### src/rtl/uart_host_bridge_if.sv
// uart_host_bridge_if
//   Groups the three buses the bridge sits between:
//     S_*  host -> bridge byte stream (bytes to transmit)
//     M_*  bridge -> host byte stream (received bytes plus error flag)
//     U_*  bridge <-> UART strobe/data/status bus (strobes active-low)
//   Modports:
//     master : the bridge (accepts S, drives M, drives the UART strobes)
//     slave  : the environment (host plus UART)
interface uart_host_bridge_if;
    logic [7:0] S_TDATA;
    logic       S_TVALID;
    logic       S_TREADY;

    logic [7:0] M_TDATA;
    logic       M_TERR;
    logic       M_TVALID;
    logic       M_TREADY;

    logic       U_CSN;
    logic       U_WEN;
    logic       U_OEN;
    logic [7:0] U_WDATA;
    logic [7:0] U_RDATA;
    logic       U_TXRDY;
    logic       U_RXRDY;
    logic       U_PARITY_ERR;
    logic       U_FRAMING_ERR;
    logic       U_OVERFLOW;

    modport master (
        input  S_TDATA, S_TVALID,
        output S_TREADY,
        output M_TDATA, M_TERR, M_TVALID,
        input  M_TREADY,
        output U_CSN, U_WEN, U_OEN, U_WDATA,
        input  U_RDATA, U_TXRDY, U_RXRDY, U_PARITY_ERR, U_FRAMING_ERR, U_OVERFLOW
    );

    modport slave (
        output S_TDATA, S_TVALID,
        input  S_TREADY,
        input  M_TDATA, M_TERR, M_TVALID,
        output M_TREADY,
        input  U_CSN, U_WEN, U_OEN, U_WDATA,
        output U_RDATA, U_TXRDY, U_RXRDY, U_PARITY_ERR, U_FRAMING_ERR, U_OVERFLOW
    );
endinterface

### src/rtl/uart_host_bridge.sv
// uart_host_bridge
//   Bridges a host byte-stream pair onto a strobe-based UART register port.
//   One UART access at a time: a write (WR, 1 cycle) or a read (RD for
//   RD_CYC cycles, then CAP to capture the byte), each followed by SETTLE
//   idle cycles before the UART status is sampled again. Reads and writes
//   contending in the same IDLE cycle are served round-robin.
//   Ports:
//     CLK        rising-edge clock
//     RESET      synchronous active-high reset
//     bus        uart_host_bridge_if.master (S stream in, M stream out, UART bus)
//     CLR_STATS  synchronous clear of OVF_CNT/ERR_CNT (wins over increments)
//     OVF_CNT    saturating count of U_OVERFLOW rising edges
//     ERR_CNT    saturating count of bytes popped with M_TERR=1
module uart_host_bridge #(
    parameter int SETTLE_CYC = 2,  // legal 1..7
    parameter int RD_CYC     = 1   // legal 1..3
) (
    input  logic                 CLK,
    input  logic                 RESET,
    uart_host_bridge_if.master   bus,
    input  logic                 CLR_STATS,
    output logic [7:0]           OVF_CNT,
    output logic [7:0]           ERR_CNT
);

    typedef enum logic [2:0] {
        IDLE,
        WR,
        RD,
        CAP,
        SETTLE
    } state_t;

    localparam logic [2:0] RD_LAST     = 3'(RD_CYC - 1);
    localparam logic [2:0] SETTLE_LAST = 3'(SETTLE_CYC - 1);

    state_t     state_q, state_nxt;
    logic [2:0] cnt_q;          // cycles spent in the current RD/SETTLE visit
    logic       last_wr_q;      // 1: the last grant was a write
    logic       csn_q, wen_q, oen_q;
    logic [7:0] wdata_q;
    logic [7:0] m_data_q;
    logic       m_err_q;
    logic       m_valid_q;
    logic       ovf_q;
    logic [7:0] ovf_cnt_q, err_cnt_q;

    logic       rd_pend, wr_pend;
    logic       grant_rd, grant_wr;
    logic       m_pop;

    // A read may only start if the M register will be free when CAP loads it;
    // with a single access outstanding nothing else can refill M meanwhile.
    assign m_pop   = m_valid_q && bus.M_TREADY;
    assign rd_pend = bus.U_RXRDY && (!m_valid_q || bus.M_TREADY);
    assign wr_pend = bus.S_TVALID && bus.U_TXRDY;

    always_comb begin
        // NOTE: every variable gets a default before the case, so no path
        // leaves one unassigned and no latch is inferred.
        state_nxt = state_q;
        grant_rd  = 1'b0;
        grant_wr  = 1'b0;
        case (state_q)
            IDLE: begin
                // On contention the class not served last wins.
                if (rd_pend && (!wr_pend || last_wr_q)) begin
                    grant_rd  = 1'b1;
                    state_nxt = RD;
                end else if (wr_pend) begin
                    grant_wr  = 1'b1;
                    state_nxt = WR;
                end
            end
            WR:      state_nxt = SETTLE;
            RD:      if (cnt_q == RD_LAST) state_nxt = CAP;
            CAP:     state_nxt = SETTLE;
            SETTLE:  if (cnt_q == SETTLE_LAST) state_nxt = IDLE;
            default: state_nxt = IDLE;
        endcase
    end

    // The write handshake is only offered outside reset so no byte can be
    // consumed by a cycle whose effects the reset discards.
    assign bus.S_TREADY = grant_wr && !RESET;

    always_ff @(posedge CLK) begin
        // NOTE: sequential state uses non-blocking assignments so every
        // register samples the pre-edge values regardless of statement order.
        if (RESET) begin
            state_q   <= IDLE;
            cnt_q     <= 3'd0;
            last_wr_q <= 1'b1;
            csn_q     <= 1'b1;
            wen_q     <= 1'b1;
            oen_q     <= 1'b1;
            wdata_q   <= 8'h00;
            m_data_q  <= 8'h00;
            m_err_q   <= 1'b0;
            m_valid_q <= 1'b0;
        end else begin
            state_q <= state_nxt;
            cnt_q   <= (state_nxt != state_q || state_q == IDLE) ? 3'd0 : cnt_q + 3'd1;

            // Strobes are registered from the next state so they line up
            // exactly with the WR/RD state cycles.
            csn_q <= !(state_nxt == WR || state_nxt == RD);
            wen_q <= (state_nxt != WR);
            oen_q <= (state_nxt != RD);

            if (grant_wr) begin
                wdata_q   <= bus.S_TDATA;
                last_wr_q <= 1'b1;
            end else if (grant_rd) begin
                last_wr_q <= 1'b0;
            end

            // A CAP load replaces a byte popped in the same cycle.
            if (state_q == CAP) begin
                m_data_q  <= bus.U_RDATA;
                m_err_q   <= bus.U_PARITY_ERR | bus.U_FRAMING_ERR;
                m_valid_q <= 1'b1;
            end else if (m_pop) begin
                m_valid_q <= 1'b0;
            end
        end
    end

    always_ff @(posedge CLK) begin
        if (RESET) begin
            ovf_q     <= 1'b0;
            ovf_cnt_q <= 8'h00;
            err_cnt_q <= 8'h00;
        end else begin
            ovf_q <= bus.U_OVERFLOW;
            if (CLR_STATS) begin
                ovf_cnt_q <= 8'h00;
                err_cnt_q <= 8'h00;
            end else begin
                if (bus.U_OVERFLOW && !ovf_q && ovf_cnt_q != 8'hFF)
                    ovf_cnt_q <= ovf_cnt_q + 8'd1;
                if (m_pop && m_err_q && err_cnt_q != 8'hFF)
                    err_cnt_q <= err_cnt_q + 8'd1;
            end
        end
    end

    assign bus.U_CSN    = csn_q;
    assign bus.U_WEN    = wen_q;
    assign bus.U_OEN    = oen_q;
    assign bus.U_WDATA  = wdata_q;
    assign bus.M_TDATA  = m_data_q;
    assign bus.M_TERR   = m_err_q;
    assign bus.M_TVALID = m_valid_q;
    assign OVF_CNT      = ovf_cnt_q;
    assign ERR_CNT      = err_cnt_q;

endmodule

### src/flat_wrapper.sv
// flat-port wrapper written by rule: the top's interface ports become plain ports
module uart_host_bridge_flat 
#(
    parameter int SETTLE_CYC = 2,               
    parameter int RD_CYC     = 1                
)
  (CLK, RESET, CLR_STATS, OVF_CNT, ERR_CNT, bus_S_TDATA, bus_S_TVALID, bus_S_TREADY, bus_M_TDATA, bus_M_TERR, bus_M_TVALID, bus_M_TREADY, bus_U_CSN, bus_U_WEN, bus_U_OEN, bus_U_WDATA, bus_U_RDATA, bus_U_TXRDY, bus_U_RXRDY, bus_U_PARITY_ERR, bus_U_FRAMING_ERR, bus_U_OVERFLOW);
  uart_host_bridge_if bus_i ();
  input  logic CLK;
  input  logic RESET;
  input  logic CLR_STATS;
  output logic [7:0] OVF_CNT;
  output logic [7:0] ERR_CNT;
  input wire logic [$bits(bus_i.S_TDATA)-1:0] bus_S_TDATA;
  input wire logic [$bits(bus_i.S_TVALID)-1:0] bus_S_TVALID;
  output wire logic [$bits(bus_i.S_TREADY)-1:0] bus_S_TREADY;
  output wire logic [$bits(bus_i.M_TDATA)-1:0] bus_M_TDATA;
  output wire logic [$bits(bus_i.M_TERR)-1:0] bus_M_TERR;
  output wire logic [$bits(bus_i.M_TVALID)-1:0] bus_M_TVALID;
  input wire logic [$bits(bus_i.M_TREADY)-1:0] bus_M_TREADY;
  output wire logic [$bits(bus_i.U_CSN)-1:0] bus_U_CSN;
  output wire logic [$bits(bus_i.U_WEN)-1:0] bus_U_WEN;
  output wire logic [$bits(bus_i.U_OEN)-1:0] bus_U_OEN;
  output wire logic [$bits(bus_i.U_WDATA)-1:0] bus_U_WDATA;
  input wire logic [$bits(bus_i.U_RDATA)-1:0] bus_U_RDATA;
  input wire logic [$bits(bus_i.U_TXRDY)-1:0] bus_U_TXRDY;
  input wire logic [$bits(bus_i.U_RXRDY)-1:0] bus_U_RXRDY;
  input wire logic [$bits(bus_i.U_PARITY_ERR)-1:0] bus_U_PARITY_ERR;
  input wire logic [$bits(bus_i.U_FRAMING_ERR)-1:0] bus_U_FRAMING_ERR;
  input wire logic [$bits(bus_i.U_OVERFLOW)-1:0] bus_U_OVERFLOW;
  assign bus_i.S_TDATA = bus_S_TDATA;
  assign bus_i.S_TVALID = bus_S_TVALID;
  assign bus_S_TREADY = bus_i.S_TREADY;
  assign bus_M_TDATA = bus_i.M_TDATA;
  assign bus_M_TERR = bus_i.M_TERR;
  assign bus_M_TVALID = bus_i.M_TVALID;
  assign bus_i.M_TREADY = bus_M_TREADY;
  assign bus_U_CSN = bus_i.U_CSN;
  assign bus_U_WEN = bus_i.U_WEN;
  assign bus_U_OEN = bus_i.U_OEN;
  assign bus_U_WDATA = bus_i.U_WDATA;
  assign bus_i.U_RDATA = bus_U_RDATA;
  assign bus_i.U_TXRDY = bus_U_TXRDY;
  assign bus_i.U_RXRDY = bus_U_RXRDY;
  assign bus_i.U_PARITY_ERR = bus_U_PARITY_ERR;
  assign bus_i.U_FRAMING_ERR = bus_U_FRAMING_ERR;
  assign bus_i.U_OVERFLOW = bus_U_OVERFLOW;
  uart_host_bridge #(.SETTLE_CYC(SETTLE_CYC), .RD_CYC(RD_CYC)) u_core (.CLK(CLK), .RESET(RESET), .bus(bus_i), .CLR_STATS(CLR_STATS), .OVF_CNT(OVF_CNT), .ERR_CNT(ERR_CNT));
endmodule
### config.mk
export PLATFORM = ihp-sg13g2
export DESIGN_NAME = uart_host_bridge_flat
export DESIGN_NICKNAME = d
export VERILOG_FILES = /design/src/rtl/uart_host_bridge_if.sv /design/src/rtl/uart_host_bridge.sv /design/src/flat_wrapper.sv
export SDC_FILE = /design/constraint.sdc
export NUM_CORES = 1
export LEC_CHECK = 0
export BUFFER_PORTS_ARGS = -buffer_cell sg13g2_buf_2
export CAP_MARGIN = 40
export CORE_MARGIN = 20
export CORE_UTILIZATION = 53
export CTS_CLUSTER_SIZE = 8
export DETAILED_ROUTE_END_ITERATION = 10
export GPL_TIMING_DRIVEN = 1
export MAX_ROUTING_LAYER = Metal4
export PLACE_DENSITY = 0.9
export RECOVER_POWER = 100
export SYNTH_ARGS = -nofsm -noshare
export SYNTH_HDL_FRONTEND = slang
export SYNTH_SLANG_ARGS = --single-unit
### constraint.sdc
create_clock -name CLK -period 1 [get_ports CLK]
set_input_delay 0.05 -clock CLK [delete_from_list [all_inputs] [get_ports CLK]]
set_output_delay 0.05 -clock CLK [all_outputs]
set_load 0.02 [all_outputs]
Word-level counts from Yosys, hierarchy flattened
Index checks and enable logic that the tools add are counted.
{"block": "op_classes", "eq_ne": 12, "n_mux": 12, "n_bitwise": 1, "addsub": 3, "reduce_logical": 25}
{"op": "$add A8 B1 Y8 const B", "n": 2}
{"op": "$ne A8 B8 Y1 const B", "n": 2}
{"op": "$mux W3", "n": 4}
{"op": "$pmux W3 S4", "n": 1}
{"op": "$eq A3 B1 Y1 const B", "n": 3}
{"op": "$eq A3 B2 Y1 const B", "n": 3}
{"op": "$logic_and A1 B1 Y1", "n": 9}
{"op": "$reduce_or A2 Y1", "n": 4}
{"op": "$mux W1", "n": 7}
{"op": "$logic_not A3 Y1", "n": 2}
{"op": "$logic_not A1 Y1", "n": 5}
{"op": "$logic_or A1 B1 Y1", "n": 4}
{"op": "$add A3 B1 Y3 const B", "n": 1}
{"op": "$eq A3 B3 Y1 const B", "n": 1}
{"op": "$ne A3 B1 Y1 const B", "n": 1}
{"op": "$ne A3 B2 Y1 const B", "n": 1}
{"op": "$ne A3 B3 Y1", "n": 1}
{"op": "$reduce_bool A2 Y1", "n": 1}
{"op": "$or A1 B1 Y1", "n": 1}
{"block": "totals", "out_inout_bits": 38, "elab_cells": 66, "ff_bits": 45}

Depth between registers and ports, before layout
Gate-level depths: netlist of run 1.
{"block": "logic_depth", "ltp_word": 9, "ltp_mapped": 5, "ltp_nobuf": 4}

Least setup slack after synthesis of run 1
OpenSTA, ideal clock, no wires.
{"block": "synth_timing", "path_type": "register to register", "start": "reg u_core.ovf_cnt_q[1], in the netlist u_core.OVF_CNT[1]", "end": "reg u_core.ovf_cnt_q[6], in the netlist u_core.OVF_CNT[6]", "path_slack_ns": 0.055, "stages_incl_launch_ff": 5, "required_time_ns": 0.862, "arrival_ns": 0.807, "synth_period_minus_slack_ns": 0.945, "cell_sequence": "dfrbpq_1 -> and3_1 -> nor2b_2 -> nand3_1 -> a221oi_1"}
{"block": "synth_between", "elab_chain_len": 2}
{"item": "start, declared", "line": "uart_host_bridge.sv:46", "text": "logic [7:0] ovf_cnt_q, err_cnt_q;"}
{"item": "start signal, assigned", "line": "uart_host_bridge.sv:141", "text": "ovf_cnt_q <= ovf_cnt_q + 8'd1;"}
{"item": "parallel branches: the longest is 2 deep, another holds $add A8 B1 Y8"}
Parallel ways; which one is timed is not known.
A chain may end at the register's enable or synchronous reset.

Worst setup path in the final report of run 1
{"block": "layout_timing", "start": "reg u_core.m_valid_q, in the netlist u_core.bus.M_TVALID", "end": "out bus_S_TREADY"}
{"block": "layout_between", "elab_chain_len": 7}
{"item": "start, declared", "line": "uart_host_bridge.sv:44", "text": "logic m_valid_q;"}
{"item": "start signal, assigned", "line": "uart_host_bridge.sv:100", "text": "m_valid_q <= 1'b0;"}
{"item": "start signal, assigned", "line": "uart_host_bridge.sv:122", "text": "m_valid_q <= 1'b1;"}
{"item": "start signal, assigned", "line": "uart_host_bridge.sv:124", "text": "m_valid_q <= 1'b0;"}
{"item": "$logic_not A1 Y1", "line": "uart_host_bridge.sv:55", "text": "assign rd_pend = bus.U_RXRDY && (!m_valid_q || bus.M_TREADY);"}
{"item": "$logic_or A1 B1 Y1", "line": "uart_host_bridge.sv:55"}
{"item": "$logic_and A1 B1 Y1", "line": "uart_host_bridge.sv:55"}
{"item": "$logic_and A1 B1 Y1", "line": "uart_host_bridge.sv:67", "text": "if (rd_pend && (!wr_pend || last_wr_q)) begin"}
{"item": "$mux W1", "line": "uart_host_bridge.sv:67"}
{"item": "$mux W1", "line": "uart_host_bridge.sv:64", "text": "case (state_q)"}
{"item": "$logic_and A1 B1 Y1", "line": "uart_host_bridge.sv:85", "text": "assign bus.S_TREADY = grant_wr && !RESET;"}
{"item": "end, declared", "line": "flat_wrapper.sv:16", "text": "output wire logic [$bits(bus_i.S_TREADY)-1:0] bus_S_TREADY;"}
Every way passes these cells.

==> out/metrics.yaml, run 1 <==
run_status:
  status: "finished, final reports clean"
clock_tree:
  cts_tree: "built"
  max-clock-path-buffers: 2
  clock_sinks: 45
  clock_latency_ns: 0.22
  clkTransAtPathRegs_ns: 0.05
  cts-root-buf: "buf_4"
  htree_levels: 3
  numCtsBuffers: 9
drt:
  wl_metal4_microns: 210
  drt_iter0_drc: 113
  routed_wl_microns: 8270
  wl_metal2_microns: 4930
  wl_metal3_microns: 3140
  post_drt_wl_per_cell_microns: 21.6
  postRouteAntennaNets: 0
  detail_route.first_pass.iterations: 4
  vias_per_cell: 5.17
  route.detailed.drc: 0
  via_count: 1980
synthesis:
  avgSynthCellArea_sq_um: 17.6
  ys_seq_area_share_pct: 55.9
  ys_ff_latch: 45
  yosysTopAreaCell: "dfrbpq_1"
  netlist_instances: 224
  ys_types: 32
  yosys_warnings: 1
  synth_top_area_share_pct: 55.9
  synth_area_leaders: "dfrbpq_1, nor2b_1, a21oi_1"
  netlist_area_sq_um: 3940
timing:
  hold_ws_ns: 0.0136
  worst_pin_slew_ns: 0.300
  fmax_mhz: 1000
  period_share_pct: 99.8
  rsz0062_at_grt: "true"
  setup_viol: 0
  skew_ns: 0.00588
  hold_viol_final: 0
  timing.setup.tns_ns: 0
  drv_fanout: 0
  slew_headroom_pct: 88.0
  slew_viol_final: 0
  min_period_ns: 0.998
floorplanning:
  ios: 64
  die_w_microns: 126
  placementRows: 22
  core_sq_um: 7150
  taps: 0
  die-area_sq_um: 15900
  initial_core_util_pct: 55.2
  die_h_microns: 126
worst_setup_path:
  reg2regPathDepth: 5
  cp.required_ns: 0.95
  r2r_start: "u_core.OVF_CNT[2]"
  crit_chain: "nand2b_1 > nand3_1 > buf_2 > nand2_2 > nor2_2 > buf_8"
  path_class: "reg2out"
  max_stage_delay_ns: 0.20
  worstSetupStartpointType: "flip-flop"
  cp.arrival_ns: 0.95
  critPathBufInv: 2
  r2r_end: "u_core.OVF_CNT[5]"
  critPathCaptureType: "output pin"
  slowest_stage: "dfrbpq_2"
  reg2reg_slack_ns: 0.03
  crit_fanout: 3
  cp_top_family: "simple AND/OR/NAND/NOR gates"
hold_path:
  holdCritPathClass: "in2reg"
  min_to: "u_core.bus.M_TDATA[4]"
  hp-start: "bus_U_RDATA[4]"
  hold_depth: 3
final_layout:
  nNetsFinal: 408
  fillerInstances: 334
  regArea_sq_um: 2220
  antenna_cells: 0
  multi_input_comb_area_sq_um: 1610
  drive_above_1_share_pct: 15.7
  syn_to_final_growth_pct: 34.8
  fin_cells: 383
placement:
  io_buffers: 63
  placedCellCount: 345
  hpwl_microns: 6230
  gp_congestion: 0.652
global_routing:
  grt_pass1_vias: 1984
  grt_antenna_before_repair: 0
  grt_pass1_wl_microns: 12700
  grt.total_usage_pct: 10.1
  grt_max_degree: 9
  overflow: 0
run:
  cap_viol_max_count: 0
power_and_ir_drop:
  power.leakage_nw: 138
  power.density_nw_per_um2: 665
  ir_drop_v: 0.0108
how the worst max path moves through the flow:
stage                              startpoint  slack (ns)                     to  depth (start not counted)
after global placement      u_core.state_q[1]        0.08  u_core.bus.M_TDATA[3]                          5
after CTS                   u_core.ERR_CNT[3]       0.004      u_core.ERR_CNT[7]                          4
after global routing      u_core.bus.M_TVALID       -0.05           bus_S_TREADY                          6
after floorplan             u_core.OVF_CNT[1]        0.05      u_core.OVF_CNT[6]                          4
final                     u_core.bus.M_TVALID       0.002           bus_S_TREADY                          6
after detailed placement    u_core.OVF_CNT[3]        0.03      u_core.OVF_CNT[6]                          4
flip-flops by register name, summed over array words and instances (netlist names):
register and count:
u_core.ERR_CNT 8, u_core.OVF_CNT 8, u_core.bus.M_TDATA 8, u_core.bus.M_TERR 1, u_core.bus.M_TVALID 1, u_core.bus.U_CSN 1
u_core.bus.U_OEN 1, u_core.bus.U_WDATA 8, u_core.bus.U_WEN 1, u_core.cnt_q 3, u_core.last_wr_q 1, u_core.ovf_q 1
u_core.state_q 3
stage by stage:
step | util, % | instance area, sq um | power (mW) | setup WS [ns]
6_report | 74.4 | 5320 | 3.54 | 0.00230
5_1_grt | 74.4 | 5320 | 3.65 | -0.0510
4_1_cts | 73.5 | 5250 | 3.55 | 0.00389
3_5_place_dp | 68.8 | 4920 | 2.80 | 0.0310
3_3_place_gp | 68.8 | 4920 | 2.80 | 0.0821
2_1_floorplan | - | 4260 | 2.70 | 0.0547
power by group:
part / total, mW / switching (mW) / internal (mW)
registers: 2.52 / 0.0267 / 2.49
clock network: 0.729 / 0.389 / 0.340
logic: 0.289 / 0.149 / 0.140
total: 3.54 / 0.565 / 2.97
area by class of cell:
type                       count  area share [%]
clock buffer                   9            2.46
clock inverter                 3           0.307
inverter                       9           0.921
multi-input combinational    161            30.4
sequential                    45            41.7
tie                           45            6.14
timing repair buffer         111            18.1
worst register-to-register path: cells and delay by family, from the launching register on:
kind	cells	stage delay, ns
DFF	1	0.20
and+or+nand+nor	4	0.54
buffers and inverters	1	0.11
logic make-up after synthesis:
group,count (synthesis),synth area share [%]
AOI/OAI and AO/OA,34,8.19
xor gates and xnor gates,3,1.10
buffers and inverters,17,3.45
DFF,45,55.9
muxes,10,4.60
other,1,0.184
and+or+nand+nor,114,26.6
per-layer routing:
metal	up-vias	track usage [%]	share of wire (%)
Metal5	-	-	0
Metal4	0	0	2.5
Metal3	50	9.86	38
Metal1	1073	-	-
Metal2	857	20.4	60
cells in the mapped netlist (all sizes together):
library cell and count:
xnor2 1, or3 2, nand2b 3, o21ai 7
inv 9, nand4 3, a21oi 23, nand3 6
nor2b 27, nor4 5, buf 8, mux2 10
and3 3, tiehi 1, nor2 16, nor3 8
dfrbpq 45, xor2 2, and4 4, and2 4
a221oi 2, nand2 28, or2 1, nand3b 4
a22oi 2
cells in the final DEF, fill, tap and decap left out, drive strengths merged, types with 8 or more instances in the layout:
| master | synthesis | final |
|---|---|---|
| inv | 9 | 12 |
| tiehi | 1 | 45 |
| mux2 | 10 | 10 |
| nor2 | 16 | 16 |
| dlygate4sd3 | 0 | 8 |
| nand2 | 28 | 28 |
| nor3 | 8 | 8 |
| buf | 8 | 112 |
| dfrbpq | 45 | 45 |
| nor2b | 27 | 27 |
| a21oi | 23 | 23 |
timing repair:
item,CTS,global route
hold buffers,8,0
pin swaps,0,10
gates resized for setup,4,14
endpoints found under the setup margin,1,19
setup buffers,8,12
endpoints found under the hold margin,7,0
(Power assumes the default switching activity.)
==> inputs of run 2 (changes only) <==
- CORE_UTILIZATION: 53 -> 50
- PLACE_DENSITY: 0.9 -> 0.86
==> out/metrics.yaml, run 2 (same netlist as run 1, synthesis figures left out) <==
run_status:
  status: "finished, final reports clean"
clock_tree:
  clock_latency_ns: 0.23
  clock_sinks: 45
  numCtsBuffers: 9
  clkTransAtPathRegs_ns: 0.05
  max-clock-path-buffers: 2
  cts_tree: "built"
  cts-root-buf: "buf_4"
  htree_levels: 3
timing:
  min_period_ns: 0.971
  layout_setup_ws_ns: 0.0287
  worst_pin_slew_ns: 0.279
  period_share_pct: 97.1
  slew_viol_final: 0
  drv_fanout: 0
  fmax_mhz: 1030
  rsz0062_at_grt: "true"
  setup_viol: 0
  slew_headroom_pct: 88.9
  hold_ws_ns: 0.0203
  hold_viol_final: 0
  skew_ns: 0.00529
power_and_ir_drop:
  power.density_nw_per_um2: 674
  power_frac_seq_pct: 71.4
  p_total_mw: 3.53
  ir_drop_v: 0.0124
  power.leakage_nw: 154
  power.share.clock_pct: 20.5
  combPwrFrac_pct: 8.1
  p_int_mw: 2.97
  p_sw_mw: 0.557
  netSwitchingFraction_pct: 15.8
floorplanning:
  ios: 64
  taps: 0
  initial_core_util_pct: 53.7
  die_h_microns: 129
  die_w_microns: 129
  core_sq_um: 7340
  die-area_sq_um: 16600
  placementRows: 22
global_routing:
  overflow: 0
  grt.total_usage_pct: 9.38
  grt_pass1_vias: 1950
  grt_antenna_before_repair: 0
  grt_max_degree: 9
  grt_pass1_wl_microns: 12100
worst_setup_path:
  cp_common_cell: "and3_1"
  cp_top_family: "simple AND/OR/NAND/NOR gates"
  reg2regPathDepth: 5
  critPathCaptureType: "flip-flop"
  critPathBufInv: 1
  crit_chain: "buf_1 > and3_1 > and3_1 > and4_1 > nor3_1"
  critical_path.endpoint: "u_core.ERR_CNT[3]"
  slowest_stage: "dfrbpq_2"
  cp.required_ns: 1.11
  r2r_start: "u_core.bus.M_TVALID"
  reg2reg_slack_ns: 0.03
  path_class: "reg2reg"
  worstSetupPathDepth: 5
  r2r_end: "u_core.ERR_CNT[3]"
  max_stage_delay_ns: 0.20
  crit_fanout: 5
  worstSetupStartpointType: "flip-flop"
  crit_start: "u_core.bus.M_TVALID"
  cp.arrival_ns: 1.08
placement:
  io_buffers: 63
  gp_congestion: 0.649
  placed_area_sq_um: 4920
  placedCellCount: 344
  pre_cts_ws_ns: 0.0305
  hpwl_microns: 6130
hold_path:
  hold_depth: 3
  hp-start: "bus_U_RDATA[7]"
  holdCritPathClass: "in2reg"
final_layout:
  fin_area_sq_um: 5230
  final_common_cell: "buf_1"
  nNetsFinal: 400
  antenna_cells: 0
  syn_to_final_growth_pct: 32.7
  fin_cells: 375
  fillerInstances: 360
  final_cell_mix: "buf_1, tiehi, dfrbpq_1"
  drive_above_1_share_pct: 13.3
drt:
  routed_wl_microns: 7900
  drt_iter0_drc: 127
  postRouteAntennaNets: 0
  vias_per_cell: 5.19
  route.detailed.drc: 0
  via_count: 1947
  post_drt_wl_per_cell_microns: 21.1
  detail_route.first_pass.iterations: 4
run:
  cap_viol_max_count: 0
[run 2: final cells by class]
type                       instances  area [sq um]  area share, %
clock buffer                       9           131           2.50
clock inverter                     3          16.3          0.312
inverter                           9          49.0          0.936
multi-input combinational        161          1610           30.7
sequential                        45          2210           42.3
tie                               45           327           6.24
timing repair buffer             103           894           17.1
[run 2: worst min path at each step]
stage	end	slack (ns)
after floorplan	u_core.ovf_q	0.14
after global placement	u_core.ovf_q	0.22
after detailed placement	u_core.bus.M_TDATA[6]	0.23
after CTS	u_core.bus.M_TDATA[4]	0.0008
after global routing	u_core.bus.M_TDATA[7]	0.02
final	u_core.bus.M_TDATA[7]	0.02
[run 2: worst min-delay path, delay by kind of cell]
kind            cells  cell delay (ns)
buf+inv             1             0.06
compound gates      1             0.06
simple gates        1             0.04
[run 2: through the flow]
stage,TNS [ns],utilization (%)
6_report,0,71.3
5_1_grt,-0.124,71.3
4_1_cts,0,71.2
3_5_place_dp,0,67.0
3_3_place_gp,0,67.0
2_1_floorplan,0,-
[run 2: power groups by stage]
stage	combinational (mW)	clock, mW	sequential [mW]
floorplan	0.143	0	2.56
global placement	0.257	0	2.54
detailed placement	0.263	0	2.55
CTS	0.280	0.730	2.52
global route	0.314	0.809	2.52
finish	0.285	0.724	2.52
[run 2: what timing repair did]
action / CTS / global route
pin swaps: 1 / 3
gates resized for setup: 4 / 4
endpoints found under the setup margin: 1 / 10
hold buffers: 6 / 2
endpoints found under the hold margin: 6 / 2
setup buffers: 8 / 6
[run 2: layer usage]
| metal | up-vias | GRT usage [%] | wire [microns] |
|---|---|---|---|
| Metal1 | 1057 | - | - |
| Metal2 | 846 | 17.6 | 4340 |
| Metal3 | 44 | 10.2 | 3380 |
| Metal4 | 0 | 0 | 181 |
| Metal5 | - | - | 0 |
==> inputs of run 3 (changes only) <==
- PLACE_DENSITY: 0.86 -> 0.78
==> out/metrics.yaml, run 3 (same netlist as run 1, synthesis figures left out) <==
run_status:
  status: "finished, final reports clean"
clock_tree:
  clkTransAtPathRegs_ns: 0.04
  clock_sinks: 45
  htree_levels: 3
  max-clock-path-buffers: 2
  numCtsBuffers: 9
  cts_tree: "built"
  clock_latency_ns: 0.23
  cts-root-buf: "buf_4"
placement:
  gp_congestion: 0.627
  io_buffers: 63
  hpwl_microns: 5970
  placed_area_sq_um: 4970
  placedCellCount: 348
global_routing:
  grt.total_usage_pct: 9.36
  grt_pass1_wl_microns: 12200
  grt_max_degree: 9
  overflow: 0
  grt_antenna_before_repair: 0
  grt_pass1_vias: 1956
final_layout:
  fin_area_sq_um: 5260
  fin_cells: 374
  final_cell_mix: "buf_1, tiehi, dfrbpq_1"
  final_common_cell: "buf_1"
  nNetsFinal: 399
  fillerInstances: 367
  drive_above_1_share_pct: 13.9
  syn_to_final_growth_pct: 33.3
  antenna_cells: 0
power_and_ir_drop:
  p_total_mw: 3.54
  ir_drop_v: 0.00599
  power.leakage_nw: 153
  power.density_nw_per_um2: 673
timing:
  hold_ws_ns: 0.0363
  timing.setup.tns_ns: 0
  slew_viol_final: 0
  slew_headroom_pct: 89.1
  fmax_mhz: 1040
  drv_fanout: 0
  hold_viol_final: 0
  rsz0062_at_grt: "true"
  worst_pin_slew_ns: 0.275
  skew_ns: 0.00497
  period_share_pct: 96.2
  setup_viol: 0
  min_period_ns: 0.962
drt:
  drt_iter0_drc: 124
  route.detailed.drc: 0
  routed_wl_microns: 7630
  wl_metal4_microns: 126
  wl_metal3_microns: 2990
  postRouteAntennaNets: 0
  vias_per_cell: 5.00
  via_count: 1870
  post_drt_wl_per_cell_microns: 20.4
  wl_metal2_microns: 4520
  detail_route.first_pass.iterations: 5
floorplanning:
  die-area_sq_um: 16600
  ios: 64
  taps: 0
  die_h_microns: 129
  placementRows: 22
  die_w_microns: 129
  initial_core_util_pct: 53.7
  core_sq_um: 7340
worst_setup_path:
  critPathCaptureType: "flip-flop"
  path_class: "reg2reg"
  max_stage_delay_ns: 0.19
  worstSetupStartpointType: "flip-flop"
  slowest_stage: "dfrbpq_1"
  cp_top_family: "simple AND/OR/NAND/NOR gates"
  crit_chain: "nand3b_1 > nand3_1 > and2_2 > buf_8 > mux2_1"
  cp.required_ns: 1.11
  critPathBufInv: 1
  cp.arrival_ns: 1.07
  crit_fanout: 8
hold_path:
  holdCritPathClass: "in2reg"
run:
  cap_viol_max_count: 0
-- run 3: per-stage QoR --
step	utilization, %	worst slack [ns]
3_3_place_gp	67.7	0.0936
3_5_place_dp	67.7	0.0551
4_1_cts	71.7	0.000264
5_1_grt	71.6	-0.0219
6_report	71.6	0.0384
2_1_floorplan	-	0.0547
-- run 3: layout make-up --
class / count / area, sq um / area share [%]
Timing Repair Buffer: 102 / 913 / 17.4
Tie cell: 45 / 327 / 6.21
Clock inverter: 3 / 16.3 / 0.311
Sequential cell: 45 / 2210 / 42.1
Clock buffer: 9 / 131 / 2.49
Inverter: 9 / 49.0 / 0.932
Multi-Input combinational cell: 161 / 1610 / 30.6
-- run 3: where the power goes --
| part | internal, mW | switching [mW] |
|---|---|---|
| Combinational | 0.146 | 0.151 |
| Sequential | 2.49 | 0.0228 |
| Clock | 0.340 | 0.388 |
-- run 3: repair_timing --
| item | 4_1_cts | 5_1_grt |
|---|---|---|
| setup endpoints to repair | 1 | 13 |
| resized for setup | 2 | 7 |
| hold buffers | 9 | 0 |
| setup buffers | 1 | 5 |
| pin swaps | 2 | 5 |
| hold endpoints to repair | 9 | 0 |
-- run 3: worst min-delay path, delay by kind of cell --
family,cells,cell delay (ns)
AOI/OAI and AO/OA,1,0.04
buffers and inverters,1,0.06
and+or+nand+nor,1,0.08
-- run 3: final timing paths --
path	end	cells after the start	slack (ns)	startpoint
setup / recovery	u_core.bus.U_WDATA[5]	5	0.04	u_core.last_wr_q
hold reg to reg	u_core.bus.M_TDATA[1]	2	0.31	u_core.bus.M_TDATA[1]
hold / removal	u_core.ERR_CNT[7]	3	0.04	CLR_STATS
setup reg to reg	u_core.bus.U_WDATA[5]	5	0.04	u_core.last_wr_q
-- run 3: per-layer routing --
layer	vias to the layer above	share of wire, %	global-route usage (%)
Metal1	1053	-	-
Metal2	797	59	18.3
Metal3	20	39	9.60
Metal4	0	1.7	0.144
Metal5	-	0	-
